===== config.mk =====
export PLATFORM = ihp-sg13g2
export DESIGN_NAME = fastserial_rx
export DESIGN_NICKNAME = d
export VERILOG_FILES = /design/src/rtl/fastserial_pkg.sv /design/src/rtl/fastserial_rx_fifo.sv /design/src/rtl/fastserial_rx.sv
export SDC_FILE = /design/constraint.sdc
export NUM_CORES = 1
export LEC_CHECK = 0
export BUFFER_PORTS_ARGS = -buffer_cell sg13g2_buf_4
export CAP_MARGIN = 20
export CORE_ASPECT_RATIO = 0.7
export CORE_UTILIZATION = 40
export CTS_BUF_LIST = sg13g2_buf_8
export CTS_CLUSTER_DIAMETER = 50
export CTS_CLUSTER_SIZE = 7
export DETAILED_ROUTE_END_ITERATION = 8
export PLACE_DENSITY = 0.67
export SYNTH_ARGS = -nofsm -noshare
export SYNTH_HDL_FRONTEND = slang
export SYNTH_SLANG_ARGS = --single-unit

===== constraint.sdc =====
create_clock -name i_clk -period 1.5 [get_ports i_clk]
set_input_delay 0.075 -clock i_clk [delete_from_list [all_inputs] [get_ports i_clk]]
set_output_delay 0.075 -clock i_clk [all_outputs]
set_load 0.02 [all_outputs]

===== src/rtl/fastserial_pkg.sv =====
// Shared definitions for the fast-serial receiver: FSM encoding and frame geometry.
package fastserial_pkg;

   typedef enum logic [1:0] {
      ST_IDLE = 2'd0,
      ST_DATA = 2'd1,
      ST_SRC  = 2'd2
   } rx_state_e;

   localparam int unsigned DATA_BITS_DEFAULT = 8;
   // Start bit + payload + source bit; no stop bit.
   localparam int unsigned FRAME_BITS = DATA_BITS_DEFAULT + 2;

endpackage


===== src/rtl/fastserial_rx_fifo.sv =====
// First-word-fall-through receive buffer; pointers carry an extra MSB for full/empty.
module fastserial_rx_fifo #(
   parameter int WIDTH = 9,
   parameter int DEPTH = 4
) (
   input  logic             i_clk,
   input  logic             i_rst_n,
   input  logic             i_push,
   input  logic [WIDTH-1:0] i_wdata,
   input  logic             i_pop,
   output logic [WIDTH-1:0] o_rdata,
   output logic             o_full,
   output logic             o_empty
);

   localparam int AW = $clog2(DEPTH);

   logic [WIDTH-1:0] mem_q [DEPTH];
   logic [AW:0]      wr_q, wr_d;
   logic [AW:0]      rd_q, rd_d;
   logic             wr_en, rd_en;

   assign o_empty = (wr_q == rd_q);
   assign o_full  = (wr_q[AW] != rd_q[AW]) && (wr_q[AW-1:0] == rd_q[AW-1:0]);
   assign rd_en   = i_pop & ~o_empty;
   // A pop in the same cycle frees the slot the push lands in, so a full buffer still accepts.
   assign wr_en   = i_push & (~o_full | rd_en);
   assign wr_d    = wr_q + {{AW{1'b0}}, wr_en};
   assign rd_d    = rd_q + {{AW{1'b0}}, rd_en};

   always_ff @(posedge i_clk or negedge i_rst_n) begin
      if (!i_rst_n) begin
         wr_q <= '0;
         rd_q <= '0;
      end else begin
         wr_q <= wr_d;
         rd_q <= rd_d;
      end
   end

   always_ff @(posedge i_clk) begin
      if (wr_en) mem_q[wr_q[AW-1:0]] <= i_wdata;
   end

   assign o_rdata = o_empty ? '0 : mem_q[rd_q[AW-1:0]];

endmodule


===== src/rtl/fastserial_rx.sv =====
// Fast-serial frame receiver: start(0), DATA_BITS LSB first, source bit, into a FIFO.
// Define FASTSERIAL_RX_SYNC_EN to add 2-flop synchronizers on i_fsclk and i_fsdo.
module fastserial_rx
   import fastserial_pkg::*;
#(
   parameter int DATA_BITS  = DATA_BITS_DEFAULT,
   parameter int FIFO_DEPTH = 4
) (
   input  logic                 i_clk,
   input  logic                 i_rst_n,
   input  logic                 i_fsclk,
   input  logic                 i_fsdo,
   output logic [DATA_BITS-1:0] o_data,
   output logic                 o_src,
   output logic                 o_valid,
   input  logic                 i_ready,
   output logic                 o_overrun,
   input  logic                 i_clr_overrun,
   output logic [1:0]           o_dbg_state
);

   localparam int CNT_W = (DATA_BITS > 1) ? $clog2(DATA_BITS) : 1;

   logic [1:0]           rst_sync_q;
   logic                 rst_n;
   logic                 fsclk_s, fsdo_s;
   logic                 fsclk_prev_q;
   logic                 sample;
   rx_state_e            state_q, state_d;
   logic [CNT_W-1:0]     cnt_q, cnt_d;
   logic [DATA_BITS-1:0] shift_q, shift_d;
   logic                 push_req;
   logic [DATA_BITS:0]   push_word;
   logic [DATA_BITS:0]   head_word;
   logic                 fifo_full, fifo_empty;
   logic                 pop;
   logic                 ovr_q, ovr_d;

   // Assert asynchronously, release two i_clk edges later.
   always_ff @(posedge i_clk or negedge i_rst_n) begin
      if (!i_rst_n) rst_sync_q <= 2'b00;
      else          rst_sync_q <= {rst_sync_q[0], 1'b1};
   end
   assign rst_n = rst_sync_q[1];

`ifdef FASTSERIAL_RX_SYNC_EN
   logic [1:0] fsclk_sync_q, fsdo_sync_q;
   always_ff @(posedge i_clk or negedge rst_n) begin
      if (!rst_n) begin
         fsclk_sync_q <= 2'b11;
         fsdo_sync_q  <= 2'b11;
      end else begin
         fsclk_sync_q <= {fsclk_sync_q[0], i_fsclk};
         fsdo_sync_q  <= {fsdo_sync_q[0], i_fsdo};
      end
   end
   assign fsclk_s = fsclk_sync_q[1];
   assign fsdo_s  = fsdo_sync_q[1];
`else
   assign fsclk_s = i_fsclk;
   assign fsdo_s  = i_fsdo;
`endif

   // Previous level resets high so a line already high after reset is not an edge.
   always_ff @(posedge i_clk or negedge rst_n) begin
      if (!rst_n) fsclk_prev_q <= 1'b1;
      else        fsclk_prev_q <= fsclk_s;
   end
   assign sample = fsclk_s & ~fsclk_prev_q;

   always_ff @(posedge i_clk or negedge rst_n) begin
      if (!rst_n) begin
         state_q <= ST_IDLE;
         cnt_q   <= '0;
         shift_q <= '0;
      end else begin
         state_q <= state_d;
         cnt_q   <= cnt_d;
         shift_q <= shift_d;
      end
   end

   always_comb begin
      state_d = state_q;
      cnt_d   = cnt_q;
      shift_d = shift_q;
      case (state_q)
         ST_IDLE: begin
            if (sample && !fsdo_s) begin
               state_d = ST_DATA;
               cnt_d   = '0;
            end
         end
         ST_DATA: begin
            if (sample) begin
               shift_d = {fsdo_s, shift_q[DATA_BITS-1:1]};
               if (cnt_q == CNT_W'(DATA_BITS - 1)) state_d = ST_SRC;
               else                                cnt_d   = cnt_q + 1'b1;
            end
         end
         ST_SRC: begin
            if (sample) state_d = ST_IDLE;
         end
         default: state_d = ST_IDLE;
      endcase
   end

   always_comb begin
      push_req  = (state_q == ST_SRC) && sample;
      push_word = {fsdo_s, shift_q};
   end

   assign pop   = o_valid & i_ready;
   // A set in the same cycle as a clear wins.
   assign ovr_d = (push_req & fifo_full & ~pop) | (ovr_q & ~i_clr_overrun);

   always_ff @(posedge i_clk or negedge rst_n) begin
      if (!rst_n) ovr_q <= 1'b0;
      else        ovr_q <= ovr_d;
   end

   fastserial_rx_fifo #(
      .WIDTH (DATA_BITS + 1),
      .DEPTH (FIFO_DEPTH)
   ) u_fifo (
      .i_clk   (i_clk),
      .i_rst_n (rst_n),
      .i_push  (push_req),
      .i_wdata (push_word),
      .i_pop   (pop),
      .o_rdata (head_word),
      .o_full  (fifo_full),
      .o_empty (fifo_empty)
   );

   assign o_valid     = ~fifo_empty;
   assign o_data      = head_word[DATA_BITS-1:0];
   assign o_src       = head_word[DATA_BITS];
   assign o_overrun   = ovr_q;
   assign o_dbg_state = state_q;

endmodule


==> results by group, run 1 <==
Outcome
  – Status: finished with violations
  – Failing checks: fanout limit

Job
  – Max_cap viols: 0

Final layout
  – NumNets Final: roughly 270
  – # diodes: 0
  – Util after Layout: 0.510
  – Share of cells above drive strength 1: 0.152
  – Fill cells: 605
  – Most frequent cells in the layout: 59 x dfrbpq_1, 45 x mux2_1, 37 x tiehi
  – Commonest non-fill, non-tap cell in the layout: dfrbpq_1
  – Synth-to-layout area growth: 20.3%

Routing
  – WL final: between 7000 and 8000 µm
  – TritonRoute pass-1 iters: 4
  – Post-route ant nets: 0
  – Via count: 1467
  – DR DRC count: 0
  – Initial DRC count: around 70
  – Drt wl/cell: around 27 µm
  – DR vias/cell: roughly 5.6

CTS
  – CTS Buf Count: 17
  – Clk sinks: 59
  – CTS tree: done
  – Post-CTS sizing: 0
  – Root Driver: buf_8
  – Reg clk slew, reported paths: around 30 ps
  – CTS Buffer Depth: 2
  – Post-CTS Setup Inserts: 0
  – H-tree levels: 4
  – Clk Latency, worst-skew pair: 220 ps

Setup path
  – Crit-path cells: buf_1 > mux4_1 > and2_1 > buf_4
  – Type of origin of the critical path: register
  – CP max FO: 7
  – WP data arrival: around 1300 ps
  – Crit Path Class: register to output pin
  – Type of destination of the critical path: output pin
  – CP max stage delay: about 350 ps
  – Req. time, crit path: 1420 ps
  – Critical path's slowest cell: buf_1

Synthesis
  – Register area share after synthesis: 0.603
  – Largest cells by area after synthesis: dfrbpq_1 60%, mux2_1 17%, mux4_1 7.2%
  – Mapped Cells: between 150 and 200
  – Xor/xnor share of the synthesized area: 0.0273
  – Largest family of logic cells by synthesized area: multiplexers
  – Avg Cell Area, Syn: roughly 27 µm²
  – Simple-gate share of the synthesized area: 0.0708
  – Yosys cell types: 29
  – Synthesized area: roughly 4800 µm²
  – Complex-gate fraction of the synthesized area: 0.0201
  – Top-area cell type share of the netlist area: 0.603
  – Flop and latch count out of synthesis: approximately 60
  – Mux contribution to synthesized area: 0.242
  – Yosys warnings: 1
  – Synth area leader: dfrbpq_1

Floorplan
  – Rows: 23
  – Die Y: 127 µm
  – Die Footprint: roughly 21000 µm²
  – Chip width: about 170 µm
  – Core Footprint: between 10000 and 15000 µm²
  – TAP cells: 0
  – Initial Utilization: 0.424
  – IO Pins: 19

Power
  – Cell area power density: about 810 nW/µm²
  – Pint: around 3.7 mW
  – Reg power frac: 0.564
  – Comb pwr share: 0.160
  – NetSw: 920 µW
  – Lkg Pwr: about 380 nW
  – Clock Power Share: 0.275
  – Switching Share: 0.197
  – Peak supply drop: about 0.0063 V

Global routing
  – Vias in the first global route: around 1600
  – GRT Total Usage: 0.0510
  – Initial antenna violation count: 0
  – First-pass GRT wire length: 11300 µm
  – Largest net degree at the start of global routing: 17
  – Total grt overflow: 0

Placement
  – HPWL Detailed: 5190 µm
  – GPL Wtd Cong: approximately 0.46
  – PortBufs: 18

Hold path
  – Min-delay worst type: input port to asynchronous set/reset pin

STA
  – Tightest Pin Transition: about 380 ps
  – Setup violators final: 0
  – Rel. slew slack: 0.847
  – Pins Over Slew Limit: 0
  – Final Hold Vio Count: 0
  – Tmin final: between 1000 and 1500 ps
  – Highest clock rate: 725 MHz
  – Final Skew: ~2.0 ps
  – RSZ-0062 raised after global routing: no
  – Max-fanout violation count: 1
  – Setup TNS: 0 ps
  – Tcrit/Tclk final: 0.920
## synthesized netlist by cell type
cell / instances
a21o_1: 1
or4_1: 1
nand2_1: 3
a22oi_1: 1
or3_1: 1
mux4_1: 9
nor3_1: 2
inv_1: 7
nand3b_1: 2
nor4_2: 3
dfrbpq_1: 59
xnor2_1: 8
buf_2: 1
nor2b_1: 1
nand2b_1: 2
and2_1: 9
nand3_1: 2
nor2_1: 1
buf_1: 2
xor2_1: 1
buf_8: 2
nor2_2: 1
nand4_1: 2
and4_1: 1
o21ai_1: 3
buf_4: 4
mux2_1: 45
a21oi_1: 5
tiehi: 1
## metrics by stage
stage	setup WS [ps]	hold slack [ps]	cell area (µm²)	power (mW)	instances
after floorplan	387	126	5050	3.23	216
after global placement	193	187	5300	3.40	239
after detailed placement	180	186	5300	3.41	239
after CTS	99.2	10.2	5760	4.71	263
after global routing	21.9	3.21	5760	4.87	263
final	120	26.5	5760	4.67	263
## cell type report
| class | instances | area [µm²] | share of cell area |
|---|---|---|---|
| inverters | 7 | 38.1 | 0.00661 |
| tie cells | 37 | 269 | 0.0466 |
| repair buffers | 34 | 412 | 0.0715 |
| clock inverters | 5 | 27.2 | 0.00472 |
| clock buffers | 17 | 401 | 0.0696 |
| flip-flops and latches | 59 | 2890 | 0.502 |
| multi-input cells | 104 | 1730 | 0.299 |
## final timing paths
path	slack (ps)	to	startpoint	depth (start not counted)
worst max-delay path	120	o_data[4]	u_fifo.rd_q[0]$_DFF_PN0_	4
worst min-delay path	30	rst_sync_q[0]$_DFF_PN0_	i_rst_n	1
worst max register to register	180	u_fifo.mem_q[3][4]$_DFFE_PP_	u_fifo.rd_q[1]$_DFF_PN0_	5
worst min register to register	190	rst_sync_q[1]$_DFF_PN0_	rst_sync_q[0]$_DFF_PN0_	0
max in group asynchronous	740	shift_q[2]$_DFFE_PN0P_	rst_sync_q[1]$_DFF_PN0_	1
min in group i_clk	50	u_fifo.rd_q[0]$_DFF_PN0_	i_ready	3
## routing by layer
layer / vias to the layer above / global-route usage / routed length, µm
Metal1: 827 / - / -
Metal2: 630 / 0.120 / 3630
Metal3: 10 / 0.0879 / 3420
Metal4: 0 / 0 / 64
Metal5: - / 0 / 0
## logic make-up (layout without fill, tap and decap cells)
logic type / Yosys count / count (layout)
AND/OR/NAND/NOR: 31 / 31
multiplexers: 54 / 54
flip-flops: 59 / 59
other: 1 / 37
buffers and inverters: 16 / 63
XOR/XNOR: 9 / 9
AO/OA/AOI/OAI: 10 / 10
## power groups by stage
stage	sequential (mW)	combinational, mW	clock, mW
after detailed placement	2.66	0.751	0
after floorplan	2.59	0.635	0
after global placement	2.65	0.749	0
after global routing	2.67	0.809	1.39
after CTS	2.64	0.757	1.31
final	2.63	0.748	1.28
## state kept, by name, indices dropped and copies added (netlist names)
register,cells
cnt_q,3
fsclk_prev_q,1
rst_sync_q,2
o_dbg_state,2
u_fifo.rd_q,3
u_fifo.mem_q,36
u_fifo.wr_q,3
o_overrun,1
shift_q,8
## critical path, delay by kind of cell (launching register included)
kind / cells / cell delay (ps)
muxes: 1 / 310
buffers and inverters: 2 / 440
and+or+nand+nor: 1 / 90
DFF: 1 / 240
## repair_timing
action | CTS | global route
setup endpoints to repair | 0 | 0
hold endpoints to repair | 2 | 0
hold buffers | 2 | 0
Power figures use the tool's default switching activity.
==> run 2: changes to the inputs <==
Settings changed: CTS_BUF_LIST sg13g2_buf_8 to sg13g2_buf_2 sg13g2_buf_4 sg13g2_buf_8.
==> run 2 against run 1 <==
The flow still finishes with violations (fanout limit). Core utilization up 0.53 points. Sequential cell count unchanged. Worst setup slack improved by 29 ps. Critical path type unchanged. Cell count increased by 1.9%. Total power barely moved. Via count grew 0.48%. Count of clock-buffer cells in the layout is the same. First-iteration DRC count is 4.3% lower.
==> results by group, run 2 (synthesis results as in run 1) <==
Routing
  – Initial DRC count: 66 (-4.3%)
  – Drt wl/cell: 26.9 µm (-0.64%)
  – DRT Metal2 WL: 3700 µm (+1.8%)
  – DR vias/cell: 5.50 (-1.4%)
  – DR DRC count: 0 (unchanged)
  – Via count: 1474 (+0.48%)
  – Metal3 wire length: 3490 µm (+2.0%)
  – Length of routed Metal4 wiring: 19 µm (-70%)
  – WL final: 7210 µm (+1.3%)
  – TritonRoute pass-1 iters: 4 (unchanged)
  – Post-route ant nets: 0 (unchanged)

STA
  – Final Skew: 2.99 ps (+1.01 ps)
  – Setup TNS: 0 ps (unchanged)
  – Rel. slew slack: 0.879 (+0.0324)
  – Worst Hold Slack: 194 ps (+167 ps)
  – Tmin final: 1350 ps (-29.4 ps)
  – Setup violators final: 0 (unchanged)
  – Tcrit/Tclk final: 0.900 (-0.0196)
  – Max-fanout violation count: 1 (unchanged)
  – RSZ-0062 raised after global routing: no
  – Highest clock rate: 740 MHz (+2.2%)
  – Tightest Pin Transition: 303 ps (-81.1 ps)
  – Pins Over Slew Limit: 0 (unchanged)
  – Final Hold Vio Count: 0 (unchanged)

Global routing
  – Vias in the first global route: 1671 (+1.8%)
  – Initial antenna violation count: 0 (unchanged)
  – GRT Total Usage: 0.0517 (+0.000663)
  – First-pass GRT wire length: 11400 µm (+1.5%)
  – Total grt overflow: 0 (unchanged)
  – Largest net degree at the start of global routing: 17 (unchanged)

Floorplan
  – Initial Utilization: 0.424 (unchanged)
  – Core Footprint: 11300 µm² (unchanged)
  – Chip width: 166 µm (unchanged)
  – Rows: 23 (unchanged)
  – Die Y: 127 µm (unchanged)
  – Die Footprint: 21000 µm² (unchanged)
  – IO Pins: 19 (unchanged)
  – TAP cells: 0 (unchanged)

Final layout
  – Sequential cell area: 2890 µm² (unchanged)
  – Most frequent cells in the layout: 59 x dfrbpq_1, 45 x mux2_1, 37 x tiehi
  – Max reg flops: 36 (unchanged)
  – Share of cells above drive strength 1: 0.160 (+0.00836)
  – NumNets Final: 271 (+1.9%)
  – Commonest non-fill, non-tap cell in the layout: dfrbpq_1
  – # diodes: 0 (unchanged)
  – Fill cells: 599 (-0.99%)
  – Non-filler cells, final: 268 (+1.9%)
  – Util after Layout: 0.515 (+0.00529)
  – Post-route cell area: 5820 µm² (+1.0%)
  – Multi-input logic area: 1730 µm² (unchanged)
  – Synth-to-layout area growth: 21.6%

Placement
  – PortBufs: 18 (unchanged)
  – HPWL Detailed: 5190 µm (unchanged)
  – Placement Cell Area: 5300 µm² (unchanged)
  – Placed Cells incl. Taps: 239 (unchanged)
  – GPL Wtd Cong: 0.456 (unchanged)

Power
  – Clock Power Share: 0.271 (-0.004)
  – NetSw: 930 µW (+1.1%)
  – Cell area power density: 802 nW/µm² (-0.93%)
  – Pint: 3.74 mW (-0.14%)
  – Switching Share: 0.199 (+0.00191)
  – Lkg Pwr: 382 nW (-0.60%)
  – Comb pwr share: 0.165 (+0.005)
  – Reg power frac: 0.564 (about the same)
  – Peak supply drop: 0.00758 V (+21%)

CTS
  – CTS Buffer Depth: 2 (unchanged)
  – CTS Buf Count: 17 (unchanged)
  – Root Driver: buf_4
  – Clk Latency, worst-skew pair: 330 ps (+110 ps)
  – Clk sinks: 59 (unchanged)
  – CTS tree: done
  – H-tree levels: 4 (unchanged)
  – Reg clk slew, reported paths: 30 ps (about the same)

Job
  – Max_cap viols: 0 (unchanged)

Outcome
  – Failing checks: fanout limit
  – Status: finished with violations

Hold path
  – Min-delay worst type: register to register
  – Hold Path Origin: rst_sync_q[0]$_DFF_PN0_

Setup path
  – Reg-to-Reg Start: u_fifo.rd_q[1]$_DFF_PN0_
  – CP max FO: 8 (+1)
  – Critical Path Start: u_fifo.rd_q[1]$_DFF_PN0_
  – Crit-path cells: xnor2_1 > nand3b_1 > buf_1 > and2_1 > buf_4
  – WP data arrival: 1280 ps (-30 ps)
  – Type of destination of the critical path: output pin
  – CP max stage delay: 260 ps (-90 ps)
  – Req. time, crit path: 1420 ps (about the same)
  – Type of origin of the critical path: register
  – Critical path's slowest cell: dfrbpq_1
  – Crit Path Class: register to output pin
[run 2: cell types whose count changed in the layout (fill, tap and decap cells not counted)]
cell           delta
buf_8             -1
buf_4             +1
dlygate4sd3_1     +3
buf_1             -1
buf_2             +3
[run 2: final cells by class]
type,instances,share of cell area
Clock buffer,17,0.0673
Clock inverter,5,0.00467
Inverter,7,0.00654
Multi-Input combinational cell,104,0.296
Sequential cell,59,0.496
Tie cell,37,0.0461
Timing Repair Buffer,39,0.0826
[run 2: final timing paths]
path | slack (ps) | depth (start not counted) | endpoint
worst max register to register | 180 | 5 | u_fifo.mem_q[0][6]$_DFFE_PP_
worst max-delay path | 150 | 5 | o_data[4]
max in group asynchronous | 740 | 1 | shift_q[2]$_DFFE_PN0P_
worst min-delay path | 190 | 0 | rst_sync_q[1]$_DFF_PN0_
worst min register to register | 190 | 0 | rst_sync_q[1]$_DFF_PN0_
min in group asynchronous | 290 | 2 | rst_sync_q[0]$_DFF_PN0_
[run 2: routing by layer]
layer,global-route usage,part of all wire,up-vias
Metal5,0,0,-
Metal4,0,0.0026,0
Metal3,0.0897,0.48,8
Metal2,0.121,0.51,632
Metal1,-,-,834
[run 2: critical path, delay by kind of cell, from the launching register on]
| kind | cells | cell delay, ps |
|---|---|---|
| XOR/XNOR | 1 | 140 |
| AND/OR/NAND/NOR | 2 | 270 |
| buffers and inverters | 2 | 280 |
| flip-flops | 1 | 260 |
[run 2: metrics by stage]
| stage | setup slack, ps | power, mW |
|---|---|---|
| 2_1_floorplan | 387 | 3.23 |
| 3_5_place_dp | 180 | 3.41 |
| 5_1_grt | 6.28 | 4.88 |
| 3_3_place_gp | 193 | 3.40 |
| 4_1_cts | 119 | 4.72 |
| 6_report | 149 | 4.67 |
[run 2: power by group through the flow]
stage	Sequential, mW	Combinational [mW]	Clock, mW
3_3_place_gp	2.65	0.749	0
5_1_grt	2.67	0.838	1.37
3_5_place_dp	2.66	0.751	0
4_1_cts	2.64	0.780	1.30
6_report	2.63	0.773	1.27
2_1_floorplan	2.59	0.635	0
[run 2: timing repair]
item / in CTS / in global routing
resized for setup: 1 / 0
hold endpoints to repair: 13 / 0
hold buffers: 5 / 0
setup buffers: 2 / 0
setup endpoints to repair: 8 / 0
==> run 3: changes to the inputs <==
Settings changed: GPL_TIMING_DRIVEN set to 0.
==> run 3 against run 2 <==
Total power rose by 1.3%. Maximum frequency fell by 2.2%. Critical path depth rose by 1. Final area rose by 1.6%. Largest power group unchanged. Routed wire length rose by 0.47%. The run still ends with fanout limit unresolved. Clock skew rose by 0.77 ps.
==> results by group, run 3 (synthesis results as in run 1) <==
Final layout
  – Commonest non-fill, non-tap cell in the layout: dfrbpq_1
  – Synth-to-layout area growth: 23.5%
  – Max reg flops: 36 (unchanged)
  – Most frequent cells in the layout: 59 x dfrbpq_1, 45 x mux2_1, 37 x tiehi
  – # diodes: 0 (unchanged)
  – NumNets Final: 275 (+1.5%)
  – Share of cells above drive strength 1: 0.195 (+0.0344)

Floorplan
  – IO Pins: 19 (unchanged)
  – Core Footprint: 11300 µm² (unchanged)
  – Initial Utilization: 0.424 (unchanged)
  – TAP cells: 0 (unchanged)
  – Die Y: 127 µm (unchanged)
  – Chip width: 166 µm (unchanged)
  – Rows: 23 (unchanged)
  – Die Footprint: 21000 µm² (unchanged)

Global routing
  – Total grt overflow: 0 (unchanged)
  – Vias in the first global route: 1778 (+6.4%)
  – First-pass GRT wire length: 11400 µm (about the same)
  – Largest net degree at the start of global routing: 17 (unchanged)
  – GRT Total Usage: 0.0522 (+0.000474)
  – Initial antenna violation count: 0 (unchanged)

Setup path
  – Type of origin of the critical path: register
  – Crit-path cells: buf_8 > buf_2 > buf_4 > mux4_1 > and2_1 > buf_4
  – Type of destination of the critical path: output pin
  – Critical path's slowest cell: mux4_1
  – CP max FO: 8 (unchanged)
  – FF-to-FF setup slack: 120 ps (-60 ps)
  – Delay-heaviest family, CP: buffers and inverters
  – R2R cell count: 6 (+1)
  – WP data arrival: 1310 ps (+30 ps)
  – CP max stage delay: 250 ps (about the same)
  – WP buf/inv: 4 (+2)
  – FF-to-FF End: u_fifo.mem_q[2][6]$_DFFE_PP_
  – Req. time, crit path: 1420 ps (about the same)
  – CP dominant cell by count: buf_4
  – Reg-to-Reg Start: o_dbg_state[1]$_DFFE_PN0P_
  – Crit Path Class: register to output pin

STA
  – Final Hold Vio Count: 0 (unchanged)
  – RSZ-0062 raised after global routing: no
  – Highest clock rate: 724 MHz (-2.2%)
  – Tcrit/Tclk final: 0.920 (+0.0201)
  – Final Skew: 3.76 ps (+0.770 ps)
  – Max-fanout violation count: 1 (unchanged)
  – Pins Over Slew Limit: 0 (unchanged)
  – Setup violators final: 0 (unchanged)
  – Tmin final: 1380 ps (+30.1 ps)
  – Rel. slew slack: 0.900 (+0.0205)
  – Setup TNS: 0 ps (unchanged)
  – Tightest Pin Transition: 252 ps (-51.4 ps)

Placement
  – HPWL Detailed: 5000 µm (-3.6%)
  – PortBufs: 18 (unchanged)
  – GPL Wtd Cong: 0.454 (-0.50%)

Routing
  – TritonRoute pass-1 iters: 4 (unchanged)
  – Drt wl/cell: 26.6 µm (-1.0%)
  – DR DRC count: 0 (unchanged)
  – Initial DRC count: 43 (-35%)
  – Via count: 1547 (+5.0%)
  – WL final: 7240 µm (+0.47%)
  – DRT Metal2 WL: 3520 µm (-4.8%)
  – Length of routed Metal4 wiring: 34 µm (+79%)
  – DR vias/cell: 5.69 (+3.4%)
  – Metal3 wire length: 3690 µm (+5.7%)
  – Post-route ant nets: 0 (unchanged)

CTS
  – Root Driver: buf_4
  – Clk Latency, worst-skew pair: 330 ps (about the same)
  – CTS Buffer Depth: 2 (unchanged)
  – Reg clk slew, reported paths: 30 ps (about the same)
  – Clk sinks: 59 (unchanged)
  – CTS tree: done
  – H-tree levels: 4 (unchanged)
  – CTS Buf Count: 17 (unchanged)

Power
  – Tot Pwr: 4.73 mW (+1.3%)
  – Peak supply drop: 0.00903 V (+19%)
  – Cell area power density: 800 nW/µm² (-0.27%)
  – Lkg Pwr: 378 nW (-0.97%)

Outcome
  – Status: finished with violations
  – Failing checks: fanout limit

Hold path
  – Hold Path Origin: rst_sync_q[0]$_DFF_PN0_
  – Min-delay worst type: register to register
  – Hold path cells: 0 (unchanged)
  – Hold Path End: rst_sync_q[1]$_DFF_PN0_

Job
  – Max_cap viols: 0 (unchanged)
run 3: cell count changes in the layout (fill, tap and decap cells not counted), sizes merged:
cell and delta:
buf +4
run 3: final cells by class:
cell class	count	area, µm²
Sequential cell	59	2890
Timing Repair Buffer	34	446
Inverter	7	38.1
Fill cell	609	5390
Buffer	9	129
Multi-Input combinational cell	104	1730
Tie cell	37	269
Clock buffer	17	392
Clock inverter	5	27.2
run 3: per-layer routing:
metal / GRT usage / up-vias / share of wire
Metal1: - / 848 / -
Metal2: 0.112 / 689 / 0.49
Metal3: 0.0975 / 10 / 0.51
Metal4: 0 / 0 / 0.0047
Metal5: 0 / - / 0
run 3: report_power, final:
| part | internal [mW] | switching, mW | total (mW) |
|---|---|---|---|
| logic | 0.521 | 0.321 | 0.842 |
| registers | 2.44 | 0.170 | 2.61 |
| clock network | 0.812 | 0.464 | 1.28 |
run 3: per-stage QoR:
step	setup slack [ps]	area [µm²]	utilization	std cells	hold WS, ps
2_1_floorplan	387	5050	-	216	126
3_3_place_gp	292	5310	0.470	234	184
3_5_place_dp	10.2	5390	0.476	244	186
4_1_cts	7.06	5890	0.521	271	195
5_1_grt	6.93	5920	0.523	272	198
6_report	119	5920	0.523	272	193
run 3: what timing repair did:
item,CTS,global route
endpoints found under the hold margin,13,0
gates resized for setup,2,7
hold buffers,5,0
setup endpoints to repair,8,40
pin swaps,0,1
setup buffers,0,1
run 3: how the worst max path moves through the flow:
stage	startpoint	to	slack, ps	depth (start not counted)
detailed placement	o_dbg_state[1]$_DFFE_PN0P_	u_fifo.mem_q[2][5]$_DFFE_PP_	10	6
CTS	o_dbg_state[1]$_DFFE_PN0P_	u_fifo.mem_q[2][5]$_DFFE_PP_	7	6
finish	u_fifo.rd_q[0]$_DFF_PN0_	o_data[6]	120	6
global placement	o_dbg_state[1]$_DFFE_PN0P_	u_fifo.mem_q[2][5]$_DFFE_PP_	290	5
floorplan	o_dbg_state[1]$_DFFE_PN0P_	u_fifo.mem_q[3][0]$_DFFE_PP_	390	5
global route	u_fifo.rd_q[0]$_DFF_PN0_	o_data[6]	7	6
